This run uses the IHP SG13G2 PDK with a modified .lib file. The gates' delay, capacitance and power values were changed, so the results differ from those of the original IHP SG13G2. The other PDK files (.lef, .gds, wire RC) are unchanged.

## config.mk

```make
export PLATFORM = ihp-sg13g2
export DESIGN_NAME = vliw_pipe_stage_flat
export DESIGN_NICKNAME = d
export VERILOG_FILES = /design/src/rtl/vliw_pipe_stage_pkg.sv /design/src/rtl/vliw_pipe_stage_if.sv /design/src/rtl/vliw_pipe_stage_entry.sv /design/src/rtl/vliw_pipe_stage.sv /design/src/flat_wrapper.sv
export SDC_FILE = /design/constraint.sdc
export NUM_CORES = 1
export LEC_CHECK = 0
export CORE_MARGIN = 35
export CORE_UTILIZATION = 66
export DETAILED_ROUTE_END_ITERATION = 7
export DONT_BUFFER_PORTS = 1
export LIB_FILES = /design/modified/sg13g2_stdcell_typ_1p20V_25C.lib
export PLACE_DENSITY_LB_ADDON = 0.08
export SYNTH_ARGS = -nofsm -noshare
export SYNTH_HDL_FRONTEND = slang
export SYNTH_SLANG_ARGS = --single-unit
```

## constraint.sdc

```tcl
create_clock -name clk -period 3.45 [get_ports clk]
set_input_delay 0.1725 -clock clk [delete_from_list [all_inputs] [get_ports clk]]
set_output_delay 0.1725 -clock clk [all_outputs]
set_load 0.01 [all_outputs]
```

## src/rtl/vliw_pipe_stage_pkg.sv

```systemverilog
//------------------------------------------------------------------------------
// Module  : vliw_pipe_pkg
// Brief   : Shared types, default sizes and lane helper for the VLIW pipe stage.
// Revision: 1.0 - initial release
//------------------------------------------------------------------------------
`default_nettype none

package vliw_pipe_pkg;

  localparam int C_LANES  = 2;
  localparam int C_LANE_W = 32;

  typedef enum logic [1:0] {
    ST_EMPTY = 2'd0,
    ST_ONE   = 2'd1,
    ST_TWO   = 2'd2
  } state_e;

  function automatic logic [C_LANE_W-1:0] lane_slice(
    input logic [C_LANES*C_LANE_W-1:0] bus,
    input int                          idx
  );
    return bus[idx*C_LANE_W +: C_LANE_W];
  endfunction

endpackage

`default_nettype wire

```

## src/rtl/vliw_pipe_stage_if.sv

```systemverilog
//------------------------------------------------------------------------------
// Module  : vliw_pipe_stage_if
// Brief   : Valid/ready bundle channel; master drives the bundle, slave returns ready.
// Revision: 1.0 - initial release
//------------------------------------------------------------------------------
`default_nettype none

interface vliw_pipe_stage_if
  import vliw_pipe_pkg::*;
#(
  parameter int LANES  = C_LANES,
  parameter int LANE_W = C_LANE_W
);

  logic                    valid;
  logic                    ready;
  logic [LANES*LANE_W-1:0] data;
  logic [LANES-1:0]        lane_vld;

  modport master (output valid, output data, output lane_vld, input ready);
  modport slave  (input valid, input data, input lane_vld, output ready);

endinterface

`default_nettype wire

```

## src/rtl/vliw_pipe_stage_entry.sv

```systemverilog
//------------------------------------------------------------------------------
// Module  : vliw_pipe_entry
// Brief   : One bundle register with load, per-lane kill and lane-valid clear.
// Revision: 1.0 - initial release
//------------------------------------------------------------------------------
`default_nettype none

module vliw_pipe_entry
  import vliw_pipe_pkg::*;
#(
  parameter int LANES  = C_LANES,
  parameter int LANE_W = C_LANE_W
) (
  input  wire logic                    clk,
  input  wire logic                    reset,
  input  wire logic                    i_load,
  input  wire logic                    i_clear,
  input  wire logic [LANES-1:0]        i_kill,
  input  wire logic [LANES*LANE_W-1:0] i_data,
  input  wire logic [LANES-1:0]        i_lane_vld,
  output logic      [LANES*LANE_W-1:0] o_data,
  output logic      [LANES-1:0]        o_lane_vld
);

  logic [LANES*LANE_W-1:0] r_data;
  logic [LANES-1:0]        r_lane_vld;

  // Payload bits are never cleared except by reset; only the lane valids squash.
  always_ff @(posedge clk or posedge reset) begin
    if (reset) begin
      r_data     <= '0;
      r_lane_vld <= '0;
    end else if (i_load) begin
      r_data     <= i_data;
      r_lane_vld <= i_lane_vld;
    end else if (i_clear) begin
      r_lane_vld <= '0;
    end else begin
      r_lane_vld <= r_lane_vld & ~i_kill;
    end
  end

  assign o_data     = r_data;
  assign o_lane_vld = r_lane_vld;

endmodule

`default_nettype wire

```

## src/rtl/vliw_pipe_stage.sv

```systemverilog
//------------------------------------------------------------------------------
// Module  : vliw_pipe_stage
// Brief   : Elastic VLIW pipeline register with 2-entry skid, flush and lane kill.
//           Optional stall counter built when VLIW_PIPE_STALL_CNT_EN is defined.
// Revision: 1.0 - initial release
//------------------------------------------------------------------------------
`default_nettype none

module vliw_pipe_stage
  import vliw_pipe_pkg::*;
#(
  parameter int LANES      = C_LANES,
  parameter int LANE_W     = C_LANE_W,
  parameter bit DROP_EMPTY = 1'b1
) (
  input  wire logic             clk,
  input  wire logic             reset,
  input  wire logic             flush,
  input  wire logic [LANES-1:0] kill,
  vliw_pipe_stage_if.slave      up,
  vliw_pipe_stage_if.master     dn,
  output logic      [31:0]      stall_cycles
);

  state_e                  r_state;
  state_e                  w_state_nxt;
  logic                    r_in_ready;
  logic [LANES-1:0]        w_lv_in;
  logic                    w_accept;
  logic                    w_store;
  logic                    w_out_valid;
  logic                    w_pop;
  logic                    w_main_load;
  logic                    w_skid_load;
  logic                    w_main_from_skid;
  logic [LANES*LANE_W-1:0] w_main_data;
  logic [LANES-1:0]        w_main_lv;
  logic [LANES*LANE_W-1:0] w_skid_data;
  logic [LANES-1:0]        w_skid_lv;
  logic [LANES*LANE_W-1:0] w_main_data_ld;
  logic [LANES-1:0]        w_main_lv_ld;

  assign w_lv_in     = up.lane_vld & ~kill;
  assign w_accept    = up.valid & r_in_ready;
  // An all-squashed bundle completes its handshake but is never stored.
  assign w_store     = w_accept & ~(DROP_EMPTY & (w_lv_in == '0));
  assign w_out_valid = (r_state != ST_EMPTY);
  assign w_pop       = w_out_valid & dn.ready;

  always_comb begin
    w_state_nxt      = r_state;
    w_main_load      = 1'b0;
    w_skid_load      = 1'b0;
    w_main_from_skid = 1'b0;
    case (r_state)
      ST_EMPTY: begin
        if (w_store) begin
          w_state_nxt = ST_ONE;
          w_main_load = 1'b1;
        end
      end
      ST_ONE: begin
        if (w_store && !w_pop) begin
          w_state_nxt = ST_TWO;
          w_skid_load = 1'b1;
        end else if (w_store && w_pop) begin
          w_main_load = 1'b1;
        end else if (w_pop) begin
          w_state_nxt = ST_EMPTY;
        end
      end
      ST_TWO: begin
        if (w_pop) begin
          w_state_nxt      = ST_ONE;
          w_main_load      = 1'b1;
          w_main_from_skid = 1'b1;
        end
      end
      default: w_state_nxt = ST_EMPTY;
    endcase
    if (flush) begin
      w_state_nxt = ST_EMPTY;
      w_main_load = 1'b0;
      w_skid_load = 1'b0;
    end
  end

  always_ff @(posedge clk or posedge reset) begin
    if (reset) begin
      r_state    <= ST_EMPTY;
      r_in_ready <= 1'b1;
    end else begin
      r_state    <= w_state_nxt;
      r_in_ready <= (w_state_nxt != ST_TWO);
    end
  end

  // The skid entry moving up into main is squashed by this cycle's kill too.
  assign w_main_data_ld = w_main_from_skid ? w_skid_data : up.data;
  assign w_main_lv_ld   = w_main_from_skid ? (w_skid_lv & ~kill) : w_lv_in;

  vliw_pipe_entry #(
    .LANES  (LANES),
    .LANE_W (LANE_W)
  ) u_main (
    .clk        (clk),
    .reset      (reset),
    .i_load     (w_main_load),
    .i_clear    (flush),
    .i_kill     (kill),
    .i_data     (w_main_data_ld),
    .i_lane_vld (w_main_lv_ld),
    .o_data     (w_main_data),
    .o_lane_vld (w_main_lv)
  );

  vliw_pipe_entry #(
    .LANES  (LANES),
    .LANE_W (LANE_W)
  ) u_skid (
    .clk        (clk),
    .reset      (reset),
    .i_load     (w_skid_load),
    .i_clear    (flush),
    .i_kill     (kill),
    .i_data     (up.data),
    .i_lane_vld (w_lv_in),
    .o_data     (w_skid_data),
    .o_lane_vld (w_skid_lv)
  );

  assign up.ready    = r_in_ready;
  assign dn.valid    = w_out_valid;
  assign dn.data     = w_main_data;
  assign dn.lane_vld = w_main_lv;

`ifdef VLIW_PIPE_STALL_CNT_EN
  logic [31:0] r_stall_cnt;

  always_ff @(posedge clk or posedge reset) begin
    if (reset) begin
      r_stall_cnt <= '0;
    end else if (w_out_valid && !dn.ready && (r_stall_cnt != 32'hFFFF_FFFF)) begin
      r_stall_cnt <= r_stall_cnt + 32'd1;
    end
  end

  assign stall_cycles = r_stall_cnt;
`else
  assign stall_cycles = '0;
`endif

endmodule

`default_nettype wire

```

## src/flat_wrapper.sv

```systemverilog
// flat-port wrapper written by rule: the top's interface ports become plain ports
module vliw_pipe_stage_flat import vliw_pipe_pkg::*;
#(
  parameter int LANES      = C_LANES,
  parameter int LANE_W     = C_LANE_W,
  parameter bit DROP_EMPTY = 1'b1
)
  (clk, reset, flush, kill, stall_cycles, up_valid, up_data, up_lane_vld, up_ready, dn_valid, dn_data, dn_lane_vld, dn_ready);
  vliw_pipe_stage_if #(.LANES(LANES), .LANE_W(LANE_W)) up_i ();
  vliw_pipe_stage_if #(.LANES(LANES), .LANE_W(LANE_W)) dn_i ();
  input  wire logic clk;
  input  wire logic reset;
  input  wire logic flush;
  input  wire logic [LANES-1:0] kill;
  output logic      [31:0] stall_cycles;
  input wire logic [$bits(up_i.valid)-1:0] up_valid;
  input wire logic [$bits(up_i.data)-1:0] up_data;
  input wire logic [$bits(up_i.lane_vld)-1:0] up_lane_vld;
  output wire logic [$bits(up_i.ready)-1:0] up_ready;
  output wire logic [$bits(dn_i.valid)-1:0] dn_valid;
  output wire logic [$bits(dn_i.data)-1:0] dn_data;
  output wire logic [$bits(dn_i.lane_vld)-1:0] dn_lane_vld;
  input wire logic [$bits(dn_i.ready)-1:0] dn_ready;
  assign up_i.valid = up_valid;
  assign up_i.data = up_data;
  assign up_i.lane_vld = up_lane_vld;
  assign up_ready = up_i.ready;
  assign dn_valid = dn_i.valid;
  assign dn_data = dn_i.data;
  assign dn_lane_vld = dn_i.lane_vld;
  assign dn_i.ready = dn_ready;
  vliw_pipe_stage #(.LANES(LANES), .LANE_W(LANE_W), .DROP_EMPTY(DROP_EMPTY)) u_core (.clk(clk), .reset(reset), .flush(flush), .kill(kill), .up(up_i), .dn(dn_i), .stall_cycles(stall_cycles));
endmodule
```

## ihp-sg13g2_excerpts/config.mk

```make
# From ihp-sg13g2/config.mk (excerpt)
# The design's config.mk overrides what is set with ?=.
export DONT_USE_CELLS += \
sg13g2_lgcp_1 \
sg13g2_sighold \
sg13g2_slgcp_1 \
sg13g2_dfrbp_2
export IO_PLACER_V ?= Metal2
export IO_PLACER_H ?= Metal3
export MIN_ROUTING_LAYER    ?= Metal2
export MAX_ROUTING_LAYER    ?= Metal5
```

## ihp-sg13g2_excerpts/tech.lef

```lef
# From ihp-sg13g2/lef/sg13g2_tech.lef (excerpt)
LAYER Metal2
  TYPE ROUTING ;
  DIRECTION VERTICAL ;
  PITCH 0.48 ;
  WIDTH 0.20 ;
END Metal2
LAYER Metal3
  TYPE ROUTING ;
  DIRECTION HORIZONTAL ;
  PITCH 0.42 ;
  WIDTH 0.20 ;
END Metal3
LAYER Metal4
  TYPE ROUTING ;
  DIRECTION VERTICAL ;
  PITCH 0.48 ;
  WIDTH 0.20 ;
END Metal4
LAYER Metal5
  TYPE ROUTING ;
  DIRECTION HORIZONTAL ;
  PITCH 0.42 ;
  WIDTH 0.20 ;
END Metal5
# From ihp-sg13g2/lef/sg13g2_stdcell.lef (excerpt)
SITE CoreSite
  CLASS CORE ;
  SIZE 0.48 BY 3.78 ;
END CoreSite
```

## ihp-sg13g2_excerpts/setRC.tcl

```tcl
# From ihp-sg13g2/setRC.tcl (excerpt)
# kohm/um and pF/um, for estimates until the routed wires are extracted.
set_layer_rc -layer Metal2 -resistance 2.53519E-03 -capacitance 1.69121E-04
set_layer_rc -layer Metal3 -resistance 1.54329E-03 -capacitance 1.82832E-04
set_layer_rc -layer Metal4 -resistance 6.31424E-04 -capacitance 1.66454E-04
set_layer_rc -layer Metal5 -resistance 6.84051E-04 -capacitance 8.57431E-05
set_wire_rc -signal -resistance 2.07259E-03 -capacitance 1.73072E-04
set_wire_rc -clock -resistance 2.48603E-03 -capacitance 1.44812E-04
```

## ihp-sg13g2_excerpts/modified/cells.lib

```liberty
/* modified .lib (not the original values) */
/* Excerpt of the modified library that the flow read. Cells: for some kinds of gate, the type with
   the most instances after synthesis of run 1. It also covers part of the worst setup path after
   synthesis of run 1. Some of that path's arcs have their delay table, with only the index points
   near the path's slews and loads. Of an arc's conditions, only those that set its delay on the
   path are kept. The other tables are samples, cut to their first index points. Other cells,
   attributes and tables are omitted. */
/* /design/modified/sg13g2_stdcell_typ_1p20V_25C.lib (modified) */
library (sg13g2_stdcell_typ_1p20V_25C) {
  delay_model : table_lookup;
  capacitive_load_unit (1,pf);
  leakage_power_unit : "1pW";
  time_unit : "1ns";
  voltage_unit : "1V";
  input_threshold_pct_fall : 50;
  input_threshold_pct_rise : 50;
  nom_voltage : 1.2;
  output_threshold_pct_fall : 50;
  output_threshold_pct_rise : 50;
  slew_lower_threshold_pct_fall : 20;
  slew_lower_threshold_pct_rise : 20;
  slew_upper_threshold_pct_fall : 80;
  slew_upper_threshold_pct_rise : 80;
  power_lut_template (POWER_7x7ds1) {
    variable_1 : input_transition_time;
    variable_2 : total_output_net_capacitance;
  }
  lu_table_template (TIMING_DELAY_7x7ds1) {
    variable_1 : input_net_transition;
    variable_2 : total_output_net_capacitance;
  }
  power_lut_template (passive_POWER_7x1ds1) {
    variable_1 : input_transition_time;
  }
  cell (sg13g2_a21o_1) {
    area : 12.7008;
    pin (X) {
      direction : "output";
      function : "((A1*A2)+B1)";
      max_capacitance : 0.3;
      timing () {
        related_pin : "A2";
        timing_sense : positive_unate;
        timing_type : combinational;
        when : "!B1";
        cell_fall (TIMING_DELAY_7x7ds1) {
          index_1 ("0.0186, 0.0966, 0.174");
          index_2 ("0.001, 0.0234");
          values ( \
            "0.0894922, 0.146879", \
            "0.117306, 0.175278", \
            "0.136662, 0.19586" \
          );
        }
      }
    }
    pin (A1) {
      direction : "input";
      capacitance : 0.00217406;
      rise_capacitance : 0.00216798;
      fall_capacitance : 0.00218015;
    }
    pin (A2) {
      direction : "input";
      capacitance : 0.00224587;
      rise_capacitance : 0.00228111;
      fall_capacitance : 0.00221062;
    }
    pin (B1) {
      direction : "input";
      capacitance : 0.0021053;
      rise_capacitance : 0.00215677;
      fall_capacitance : 0.00205385;
    }
  }
  cell (sg13g2_a21oi_1) {
    area : 9.072;
    cell_leakage_power : 193.466;
    pin (Y) {
      direction : "output";
      function : "!((A1*A2)+B1)";
      max_capacitance : 0.3;
    }
    pin (A1) {
      direction : "input";
      capacitance : 0.00241114;
      rise_capacitance : 0.00238874;
      fall_capacitance : 0.00243354;
    }
    pin (A2) {
      direction : "input";
      capacitance : 0.00243959;
      rise_capacitance : 0.00247666;
      fall_capacitance : 0.00240253;
    }
    pin (B1) {
      direction : "input";
      capacitance : 0.00230263;
      rise_capacitance : 0.00235904;
      fall_capacitance : 0.00224623;
    }
  }
  cell (sg13g2_and2_1) {
    area : 9.072;
    cell_leakage_power : 180.269;
    pin (X) {
      direction : "output";
      function : "(A*B)";
      max_capacitance : 0.3;
      timing () {
        related_pin : "A";
        timing_sense : positive_unate;
        timing_type : combinational;
        cell_rise (TIMING_DELAY_7x7ds1) {
          index_1 ("0.0186, 0.0966");
          index_2 ("0.001, 0.0234, 0.039");
          values ( \
            "0.0417674, 0.0851017, 0.112635", \
            "0.0620469, 0.105994, 0.133479" \
          );
        }
      }
    }
    pin (A) {
      direction : "input";
      capacitance : 0.00221203;
      rise_capacitance : 0.0022136;
      fall_capacitance : 0.00221044;
    }
    pin (B) {
      direction : "input";
      capacitance : 0.00220642;
      rise_capacitance : 0.00225286;
      fall_capacitance : 0.00215998;
    }
  }
  cell (sg13g2_buf_1) {
    area : 7.2576;
    cell_leakage_power : 173.198;
    pin (X) {
      direction : "output";
      function : "A";
      max_capacitance : 0.3;
      internal_power () {
        related_pin : "A";
        rise_power (POWER_7x7ds1) {
          index_1 ("0.0186, 0.0966");
          index_2 ("0.001, 0.0234, 0.039");
          values ( \
            "0.00422867, 0.00453207, 0.00452428", \
            "0.00402786, 0.00427654, 0.00433337" \
          );
        }
      }
    }
    pin (A) {
      direction : "input";
      capacitance : 0.00233129;
      rise_capacitance : 0.00236151;
      fall_capacitance : 0.00230107;
    }
  }
  cell (sg13g2_buf_16) {
    area : 45.36;
    pin (X) {
      direction : "output";
      function : "A";
      max_capacitance : 4.8;
      timing () {
        related_pin : "A";
        timing_sense : positive_unate;
        timing_type : combinational;
        cell_rise (TIMING_DELAY_7x7ds1) {
          index_1 ("0.0186, 0.0966, 0.174");
          index_2 ("0.001, 0.3744");
          values ( \
            "0.0481339, 0.11175", \
            "0.0805046, 0.145147", \
            "0.101502, 0.167879" \
          );
        }
      }
    }
    pin (A) {
      direction : "input";
      capacitance : 0.0175614;
      rise_capacitance : 0.0178559;
      fall_capacitance : 0.0172669;
    }
  }
  cell (sg13g2_buf_4) {
    area : 14.5152;
    pin (X) {
      direction : "output";
      function : "A";
      max_capacitance : 1.2;
      timing () {
        related_pin : "A";
        timing_sense : positive_unate;
        timing_type : combinational;
        cell_fall (TIMING_DELAY_7x7ds1) {
          index_1 ("0.0186, 0.0966");
          index_2 ("0.001, 0.0936, 0.156");
          values ( \
            "0.0537024, 0.108916, 0.139371", \
            "0.0858668, 0.141947, 0.172537" \
          );
        }
      }
    }
    pin (A) {
      direction : "input";
      capacitance : 0.00381321;
      rise_capacitance : 0.00397498;
      fall_capacitance : 0.00365146;
    }
  }
  cell (sg13g2_buf_8) {
    area : 23.5872;
    pin (X) {
      direction : "output";
      function : "A";
      max_capacitance : 2.4;
      timing () {
        related_pin : "A";
        timing_sense : positive_unate;
        timing_type : combinational;
        cell_rise (TIMING_DELAY_7x7ds1) {
          index_1 ("0.0186, 0.0966");
          index_2 ("0.001, 0.1872, 0.312");
          values ( \
            "0.0480485, 0.110691, 0.148417", \
            "0.0805635, 0.144218, 0.181815" \
          );
        }
      }
    }
    pin (A) {
      direction : "input";
      capacitance : 0.00882275;
      rise_capacitance : 0.00897012;
      fall_capacitance : 0.0086754;
    }
  }
  cell (sg13g2_dfrbpq_1) {
    area : 48.9888;
    cell_leakage_power : 1026.14;
    pin (Q) {
      direction : "output";
      function : "IQ";
      max_capacitance : 0.3;
      timing () {
        related_pin : "CLK";
        timing_sense : non_unate;
        timing_type : rising_edge;
        cell_rise (TIMING_DELAY_7x7ds1) {
          index_1 ("0.0186, 0.0966");
          index_2 ("0.001, 0.0234");
          values ( \
            "0.135991, 0.192754", \
            "0.168678, 0.225941" \
          );
        }
      }
    }
    pin (CLK) {
      direction : "input";
      capacitance : 0.00290816;
      rise_capacitance : 0.00311782;
      fall_capacitance : 0.00266357;
      internal_power () {
        rise_power (passive_POWER_7x1ds1) {
          index_1 ("0.0186, 0.0966");
          values ( \
            "0.00806416, 0.00778216" \
          );
        }
      }
    }
    pin (D) {
      direction : "input";
      capacitance : 0.0014906;
      rise_capacitance : 0.00148001;
      fall_capacitance : 0.00150121;
    }
    pin (RESET_B) {
      direction : "input";
      capacitance : 0.00534099;
      rise_capacitance : 0.00535142;
      fall_capacitance : 0.0053323;
    }
    ff (IQ,IQN) {
      clear : "RESET_B'";
      clocked_on : "CLK";
      next_state : "D";
    }
  }
  cell (sg13g2_inv_1) {
    area : 5.4432;
    cell_leakage_power : 136.087;
    pin (Y) {
      direction : "output";
      function : "!(A)";
      max_capacitance : 0.3;
      timing () {
        related_pin : "A";
        timing_sense : negative_unate;
        timing_type : combinational;
        cell_rise (TIMING_DELAY_7x7ds1) {
          index_1 ("0.0186, 0.0966, 0.174");
          index_2 ("0.001, 0.0234");
          values ( \
            "0.0180969, 0.0747093", \
            "0.0350534, 0.112094", \
            "0.0435242, 0.141706" \
          );
        }
      }
    }
    pin (A) {
      direction : "input";
      capacitance : 0.00232263;
      rise_capacitance : 0.00236455;
      fall_capacitance : 0.00228073;
    }
  }
  cell (sg13g2_mux2_1) {
    area : 18.144;
    cell_leakage_power : 406.459;
    pin (X) {
      direction : "output";
      function : "(!S*A0)+(S*A1)";
      max_capacitance : 0.3;
      timing () {
        related_pin : "S";
        timing_sense : negative_unate;
        timing_type : combinational;
        when : "(A0 * !A1)";
        cell_fall (TIMING_DELAY_7x7ds1) {
          index_1 ("0.0186, 0.0966, 0.174");
          index_2 ("0.001, 0.0234");
          values ( \
            "0.148309, 0.219012", \
            "0.184031, 0.254657", \
            "0.206795, 0.277294" \
          );
        }
      }
      internal_power () {
        related_pin : "S";
        rise_power (POWER_7x7ds1) {
          index_1 ("0.0186, 0.0966");
          index_2 ("0.001, 0.0234");
          values ( \
            "0.00807833, 0.00841706", \
            "0.00799703, 0.00831859" \
          );
        }
      }
    }
    pin (A0) {
      direction : "input";
      capacitance : 0.00278055;
      rise_capacitance : 0.00282301;
      fall_capacitance : 0.00273808;
    }
    pin (A1) {
      direction : "input";
      capacitance : 0.00288461;
      rise_capacitance : 0.0029269;
      fall_capacitance : 0.00284232;
    }
    pin (S) {
      direction : "input";
      capacitance : 0.00505031;
      rise_capacitance : 0.00509659;
      fall_capacitance : 0.00500403;
    }
  }
  cell (sg13g2_nand2_1) {
    area : 7.2576;
    cell_leakage_power : 145.43;
    pin (Y) {
      direction : "output";
      function : "!(A*B)";
      max_capacitance : 0.3;
    }
    pin (A) {
      direction : "input";
      capacitance : 0.00239532;
      rise_capacitance : 0.00242994;
      fall_capacitance : 0.0023607;
    }
    pin (B) {
      direction : "input";
      capacitance : 0.00247184;
      rise_capacitance : 0.0025697;
      fall_capacitance : 0.00237397;
    }
  }
  cell (sg13g2_nand2b_2) {
    area : 14.5152;
    pin (Y) {
      direction : "output";
      function : "!(!A_N*B)";
      max_capacitance : 0.6;
      timing () {
        related_pin : "A_N";
        timing_sense : positive_unate;
        timing_type : combinational;
        cell_fall (TIMING_DELAY_7x7ds1) {
          index_1 ("0.0186, 0.0966");
          index_2 ("0.001, 0.0468, 0.078");
          values ( \
            "0.0538967, 0.120469, 0.163183", \
            "0.0783277, 0.145044, 0.187813" \
          );
        }
      }
    }
    pin (A_N) {
      direction : "input";
      capacitance : 0.00182573;
      rise_capacitance : 0.00185263;
      fall_capacitance : 0.00179884;
    }
    pin (B) {
      direction : "input";
      capacitance : 0.004661;
      rise_capacitance : 0.00473796;
      fall_capacitance : 0.00458404;
    }
  }
  cell (sg13g2_nor2_1) {
    area : 7.2576;
    cell_leakage_power : 228.869;
    pin (Y) {
      direction : "output";
      function : "!(A+B)";
      max_capacitance : 0.3;
    }
    pin (A) {
      direction : "input";
      capacitance : 0.00243254;
      rise_capacitance : 0.00240974;
      fall_capacitance : 0.00245534;
    }
    pin (B) {
      direction : "input";
      capacitance : 0.00233525;
      rise_capacitance : 0.00239422;
      fall_capacitance : 0.00227627;
    }
  }
  cell (sg13g2_nor4_2) {
    area : 21.7728;
    pin (Y) {
      direction : "output";
      function : "!(A+B+C+D)";
      max_capacitance : 0.6;
      timing () {
        related_pin : "D";
        timing_sense : negative_unate;
        timing_type : combinational;
        cell_rise (TIMING_DELAY_7x7ds1) {
          index_1 ("0.0186, 0.0966, 0.174");
          index_2 ("0.001, 0.0468, 0.078");
          values ( \
            "0.0591526, 0.322918, 0.498394", \
            "0.0822103, 0.347254, 0.523408", \
            "0.0991895, 0.373194, 0.549177" \
          );
        }
      }
    }
    pin (A) {
      direction : "input";
      capacitance : 0.0046071;
      rise_capacitance : 0.00455388;
      fall_capacitance : 0.00466032;
    }
    pin (B) {
      direction : "input";
      capacitance : 0.00457373;
      rise_capacitance : 0.00455985;
      fall_capacitance : 0.0045876;
    }
    pin (C) {
      direction : "input";
      capacitance : 0.00453765;
      rise_capacitance : 0.00456012;
      fall_capacitance : 0.00451518;
    }
    pin (D) {
      direction : "input";
      capacitance : 0.00442718;
      rise_capacitance : 0.00457494;
      fall_capacitance : 0.00427941;
    }
  }
  cell (sg13g2_or2_1) {
    area : 9.072;
    cell_leakage_power : 272.301;
    pin (X) {
      direction : "output";
      function : "(A+B)";
      max_capacitance : 0.3;
      timing () {
        related_pin : "A";
        timing_sense : positive_unate;
        timing_type : combinational;
        cell_rise (TIMING_DELAY_7x7ds1) {
          index_1 ("0.0186, 0.0966");
          index_2 ("0.001, 0.0234");
          values ( \
            "0.0383294, 0.0831919", \
            "0.0636007, 0.108819" \
          );
        }
      }
    }
    pin (A) {
      direction : "input";
      capacitance : 0.00234531;
      rise_capacitance : 0.00233634;
      fall_capacitance : 0.00235428;
    }
    pin (B) {
      direction : "input";
      capacitance : 0.00218226;
      rise_capacitance : 0.00223151;
      fall_capacitance : 0.00213301;
    }
  }
  cell (sg13g2_tielo) {
    area : 7.2576;
    cell_leakage_power : 80.9872;
    pin (L_LO) {
      direction : "output";
      function : "0";
    }
  }
}
```

Results with the modified .lib:
# --- Use of the excerpt's cells after synthesis of run 1 ---
synth_cells_by_type:
  columns: ["cell_type", "n", "total_area_um2"]
  rows:
  - ["mux2_1", 199, 3610.7]
  - ["dfrbpq_1", 135, 6613.5]
  - ["buf_1", 35, 254.0]
  - ["buf_4", 8, 116.1]
  - ["buf_16", 6, 272.2]
  - ["and2_1", 6, 54.4]
  - ["a21oi_1", 4, 36.3]
  - ["nor2_1", 4, 29.0]
  - ["inv_1", 4, 21.8]
  - ["nand2_1", 3, 21.8]
  - ["buf_8", 1, 23.6]
  - ["nor4_2", 1, 21.8]
  - ["nand2b_2", 1, 14.5]
  - ["a21o_1", 1, 12.7]
  - ["or2_1", 1, 9.1]
  - ["tielo", 1, 7.3]
  - ["types not in the excerpt (6)", 12, 119.8]
  - ["all cells", 422, 11238.4]

# --- Slew, load and delay along the worst setup path after synthesis of run 1 ---
# No wires, ideal clock.
synth_path_start:
  path_kind: "input to register"
  port_arrival_ns: 0.1725
synth_path_arcs:
  columns: ["cell_type", "arc", "edge_in_out", "input_transition_ns", "fanout", "load_cap_pF", "arc_delay_ns"]
  rows:
  - ["nand2b_2", "A_N -> Y", "fall -> fall", 0.0000, 2, 0.0046, 0.0533]
  - ["a21o_1", "A2 -> X", "fall -> fall", 0.0193, 1, 0.0036, 0.0965]
  - ["buf_4", "A -> X", "fall -> fall", 0.0262, 4, 0.0134, 0.0642]
  - ["nor4_2", "D -> Y", "fall -> rise", 0.0221, 3, 0.0124, 0.1257]
  - ["nor2b_2", "B_N -> Y", "rise -> rise", 0.1569, 1, 0.0090, 0.1519]
  - ["buf_8", "A -> X", "rise -> rise", 0.0549, 10, 0.1275, 0.1060]
  - ["buf_16", "A -> X", "rise -> rise", 0.0657, 10, 0.0510, 0.0763]
  - ["mux2_1", "S -> X", "rise -> fall", 0.0246, 1, 0.0015, 0.1526]
synth_path_end:
  t_arrival_ns: 0.9991
  required_ns: 3.3435
  slack_ns: 2.3443

Results with the modified .lib:
==> qor.csv, run 1 <==
metric,value,unit
"CP delay by family, top",buffers and inverters,
status,finished with violations,
Wirelength per Cell,43.06,um
Pins Over Slew Limit,0,
Sink Count,135,
HP Class,input pin to flip-flop,
CP Class,flip-flop to flip-flop,
Worst Path Max Fanout,8,
first-pass GRT wire length,35400,um
port buffer count,0,
via count,3692,
Register Area,6613,um2
critical path's most frequent cell,buf_1,
CP Cell Sequence,"nand2b_1, a21o_1, nor4_2, nor2b_2, buf_1, buf_1, buf_1, mux2_1",
largest net degree at the start of global routing,17,
post-layout util,81.23,%
#FFs+latches synth,135,
Worst path slowest cell,nor2b_2,
Core Region,16230,um2
CTS tree,built,
WL final,24710,um
dominant cell type by area after synthesis,dfrbpq_1,
Critical Path RT,3.70,ns
violated checks,max-fanout violations,
Crit path buffers/inverters,3,
Routed Metal4 length,406,um
# IOs,173,
Max Fclk,573.4,MHz
initial drt markers,179,
Worst-Margin Slew,0.3639,ns
final layout net count,642,
Via density,6.432,
Root Buffer,buf_4,
synth cell count leaders,"199 x mux2_1, 135 x dfrbpq_1, 35 x buf_1, 8 x buf_4",
max_slew headroom,85.49,%
VDD IR max,0.003969,V
Pwr Density,258.4,nW/um2
Mapped Cells,422,
Clock Tree Buf Depth,3,
WL Metal3,11210,um
Synth warnings,1,
TAP cells,0,
Metal2 wire length,13100,um
grt ovf,0,
Die Y,200.5,um
TritonCTS Buffers,49,
largest cells by area after synthesis,"dfrbpq_1 59%, mux2_1 32%, buf_16 2.4%",
max-fanout violation count,1,
Netlist cell types,22,
RSZ-0062 raised after global routing,false,
predominant post-synthesis flop cell,dfrbpq_1,
clock slew at reported path FFs,0.03,ns
ant diodes,0,
Max-Cap Viols,0,
most common cell in the netlist,mux2_1,
mapped cell area,11240,um2
Die Width,200.5,um
GRT Overall Usage,8.213,%
final hold viol count,0,
CP max stage delay,0.27,ns
TritonRoute pass-1 iters,4,
P&R area growth vs syn,17.27,%
effective utilization at floorplan,69.26,%
Period minus WS final,1.744,ns
initial antenna violation count,0,
post-synth top area share,58.85,%
Setup Skew,0.008973,ns
share of cells above drive strength 1,10.45,%
syn_area_per_cell,26.63,um2
Crit. End Element,flip-flop,
Leak,505.6,nW
Top Layer Used,Metal4,
Remaining DRCs,0,
die area,40200,um2
H-tree Lvls,5,
sequential-to-total area share from yosys stat,58.85,%
setup violators final,0,
vias in the first global route,4075,
row count,33,
DP HPWL,17780,um
post-route clock period utilization,50.55,%
Routed Antenna Nets,0,
number of gates resized after CTS,0,
Sum Neg Setup Slack,0,ns
Multi-input gate area,3885,um2
Skew-Pair Late Insertion Delay,0.36,ns
CP arrival,1.99,ns
Critical Path Start Type,flip-flop,
Routability Congestion,0.5662,
fillers,491,
## placed cells by master, fill, tap and decap left out
cell / count
a21o_1: 1
a21oi_1: 4
and2_1: 6
and3_1: 1
buf_1: 49
buf_2: 8
buf_4: 33
buf_8: 16
dfrbpq_1: 135
dlygate4sd3_1: 70
inv_1: 4
mux2_1: 199
nand2_1: 3
nand2b_1: 2
nand2b_2: 1
nand3b_1: 1
nor2_1: 4
nor2b_2: 1
nor3_1: 2
nor4_2: 1
or2_1: 1
tielo: 32
## cells by family after synthesis
group	count (synthesis)	share of synthesized area, %
other	1	0.06458
AO/OA/AOI/OAI	5	0.4359
flip-flops	135	58.85
multiplexers	199	32.13
AND/OR/NAND/NOR	23	2.002
buffers and inverters	59	6.522
## worst register-to-register path: stages, from the launching register on
cell and delay [ns]:
dfrbpq_1 0.16, nand2b_1 0.07, a21o_1 0.13, nor4_2 0.16, nor2b_2 0.27, buf_1 0.20, buf_1 0.18, buf_1 0.23
mux2_1 0.23
## cell type report
type	count	area share, %
timing repair buffer	120	11.44
clock buffer	56	6.980
multi-input combinational	227	29.47
tie	32	1.762
sequential	135	50.18
inverter	4	0.1652
## report_power, final
part / switching, W / total (W) / internal [W]
logic: 0.000116 / 0.000322 / 0.000207
registers: 0.000213 / 0.00209 / 0.00188
clock network: 0.000455 / 0.000992 / 0.000537
total: 0.000783 / 0.00341 / 0.00262
## timing repair
action                                 4_1_cts  5_1_grt
endpoints found under the hold margin       69        0
hold buffers                                70        0
setup buffers                                0        0
## through the flow
step | area [um2] | instances | power (W) | setup WS [ns] | hold slack (ns)
floorplan | 11460 | 453 | 0.002269 | 1.011 | 0.2186
global placement | 11120 | 448 | 0.002368 | 1.770 | 0.2258
detailed placement | 11120 | 448 | 0.002386 | 1.702 | 0.2293
CTS | 13180 | 574 | 0.003408 | 1.712 | 0.01255
global route | 13180 | 574 | 0.003566 | 1.598 | 0.001901
finish | 13180 | 574 | 0.003406 | 1.706 | 0.03193
## registers in the layout, summed over array words and instances, names as in the netlist
name,flops
u_core.u_skid.o_lane_vld,2
u_core.u_skid.o_data,64
u_core.u_main.o_data,64
u_core.up.ready,1
u_core.r_state,2
u_core.u_main.o_lane_vld,2
## final timing paths
kind	from	to	slack, ns	depth (start not counted)
setup / recovery	u_core.up.ready	u_core.u_skid.o_data[1]	1.71	8
min in group asynchronous	reset	u_core.u_main.o_data[4]	0.04	1
max in group asynchronous	reset	u_core.u_main.o_data[28]	2.59	5
hold reg to reg	u_core.u_skid.o_data[24]	u_core.u_skid.o_data[24]	0.30	1
setup reg to reg	u_core.up.ready	u_core.u_skid.o_data[1]	1.71	8
hold / removal	up_data[55]	u_core.u_main.o_data[55]	0.03	2
## metal layers
| layer | global-route usage [%] | up-vias |
|---|---|---|
| Metal1 | - | 1838 |
| Metal2 | 20.07 | 1795 |
| Metal3 | 13.28 | 59 |
| Metal4 | 0.2199 | 0 |
| Metal5 | 0 | - |
Power figures use the tool's default switching activity.
==> run 2, diff against run 1 <==
CORE_UTILIZATION = 61   (was 66)
clock period = 1.7 ns   (was 3.45 ns; I/O delays follow)
Results with the modified .lib:
==> run 2 against run 1 <==
Compared with the run above:
- the run still ends with max-fanout violations unresolved
- via count is 3.1% lower
- clock-buffer cell count stayed put
- hold slack worse by 0.0071 ns
- critical endpoint is now u_core.u_skid.o_data[42]
==> qor.csv, run 2 (same netlist as run 1, synthesis figures left out) <==
metric,value,unit
via count,3579,
Skew-Pair Late Insertion Delay,0.36,ns
CTS tree,built,
Routed Antenna Nets,0,
Critical Path Start Type,flip-flop,
Clock Tree Buf Depth,3,
Worst path slowest cell,mux2_1,
Crit. End Element,flip-flop,
Die Y,205.7,um
TritonRoute pass-1 iters,4,
Layout Cells excl Fill,580,
Sum Neg Setup Slack,0,ns
Max Fclk,755.2,MHz
TAP cells,0,
FF-to-FF Start,u_core.up.ready,
"CP delay by family, top",simple AND/OR/NAND/NOR gates,
Critical Path RT,1.95,ns
Root Buffer,buf_4,
clock slew at reported path FFs,0.03,ns
share of cells above drive strength 1,11.38,%
CP Class,flip-flop to flip-flop,
Core Region,17910,um2
RSZ-0062 raised after global routing,false,
largest net degree at the start of global routing,17,
grt ovf,0,
CP arrival,1.57,ns
"commonest non-fill, non-tap cell in the layout",mux2_1,
Remaining DRCs,0,
Via density,6.171,
WL final,23310,um
initial antenna violation count,0,
Wirelength per Cell,40.18,um
worst r2r path cells,7,
final hold viol count,0,
dpl cells,450,
VDD IR max,0.004333,V
status,finished with violations,
most frequent cells in the layout,"199 x mux2_1, 135 x dfrbpq_1, 74 x dlygate4sd3_1, 46 x buf_1, 33 x buf_4",
final worst slack,0.3759,ns
initial drt markers,135,
Max-Cap Viols,0,
row count,35,
effective utilization at floorplan,62.76,%
port buffer count,0,
P&R area growth vs syn,18.34,%
CP startpoint,u_core.up.ready,
post-layout util,74.27,%
first-pass GRT wire length,33540,um
max_slew headroom,90.23,%
RR Endpoint,u_core.u_skid.o_data[42],
final layout net count,648,
Period minus WS final,1.324,ns
Crit path buffers/inverters,2,
Sink Count,135,
"worst slack, placed",0.3812,ns
Worst-Margin Slew,0.2450,ns
CP max stage delay,0.23,ns
CP Cell Sequence,"nand2b_1, a21o_1, nor4_2, nor2b_2, buf_8, buf_1, mux2_1",
max-fanout violation count,1,
setup violators final,0,
Pwr Density,519.9,nW/um2
post-route clock period utilization,77.89,%
CP Depth,7,
violated checks,max-fanout violations,
# IOs,173,
Leak,639.0,nW
CP Capture Point,u_core.u_skid.o_data[42],
worst reg-to-reg setup slack,0.38,ns
HP Class,input pin to flip-flop,
ant diodes,0,
fillers,642,
Worst Path Max Fanout,8,
number of gates resized after CTS,0,
TritonCTS Buffers,49,
Pins Over Slew Limit,0,
die area,42330,um2
DP HPWL,17630,um
Routability Congestion,0.5512,
vias in the first global route,4036,
Die Width,205.7,um
GRT Overall Usage,7.223,%
Setup Skew,0.01463,ns
H-tree Lvls,5,
run 2: cell count changes in the layout (fill, tap and decap cells not counted), sizes merged:
cell,delta
buf,+2
dlygate4sd3,+4
run 2: through the flow:
step	power [W]	cell area [um2]	hold WS [ns]
3_3_place_gp	0.004813	11170	0.1434
6_report	0.006914	13300	0.02482
3_5_place_dp	0.004838	11170	0.1447
4_1_cts	0.006950	13300	0.01199
2_1_floorplan	0.004590	11470	0.1311
5_1_grt	0.007233	13300	0.007003
run 2: final cells by class:
class                           instances  area (um2)  share of cell area [%]
Clock buffer                           56       919.9                   6.917
Timing Repair Buffer                  126        1626                   12.22
Inverter                                4       23.59                  0.1774
Multi-Input combinational cell        227        3885                   29.21
Sequential cell                       135        6613                   49.73
Tie cell                               32       232.2                   1.746
run 2: where the power goes:
group          switching (W)  total (W)  internal [W]
combinational       0.000237   0.000663      0.000425
clock               0.000927    0.00202       0.00109
sequential          0.000422    0.00424       0.00381
run 2: worst min-delay path by stage:
| stage | cells after the start | slack, ns | to | start |
|---|---|---|---|---|
| 5_1_grt | 3 | 0.007 | u_core.u_main.o_lane_vld[1] | up_lane_vld[1] |
| 3_3_place_gp | 1 | 0.14 | u_core.r_state[0] | flush |
| 6_report | 3 | 0.02 | u_core.u_main.o_lane_vld[1] | up_lane_vld[1] |
| 3_5_place_dp | 1 | 0.14 | u_core.r_state[0] | flush |
| 4_1_cts | 3 | 0.01 | u_core.u_main.o_lane_vld[1] | up_lane_vld[1] |
| 2_1_floorplan | 1 | 0.13 | u_core.r_state[0] | flush |
run 2: worst min-delay path, delay by kind of cell:
| kind | cells | cell delay, ns |
|---|---|---|
| multiplexers | 2 | 0.18 |
| AND/OR/NAND/NOR | 1 | 0.05 |
run 2: repair_timing:
action                                 CTS  global route
setup buffers                            0             0
endpoints found under the hold margin  137             0
hold buffers                            74             0
run 2: routing by layer:
metal / vias to the layer above / wire (um) / track usage [%]
Metal5: - / 0 / 0
Metal4: 0 / 68 / 0
Metal3: 22 / 10880 / 12.01
Metal2: 1696 / 12350 / 17.41
Metal1: 1861 / - / -
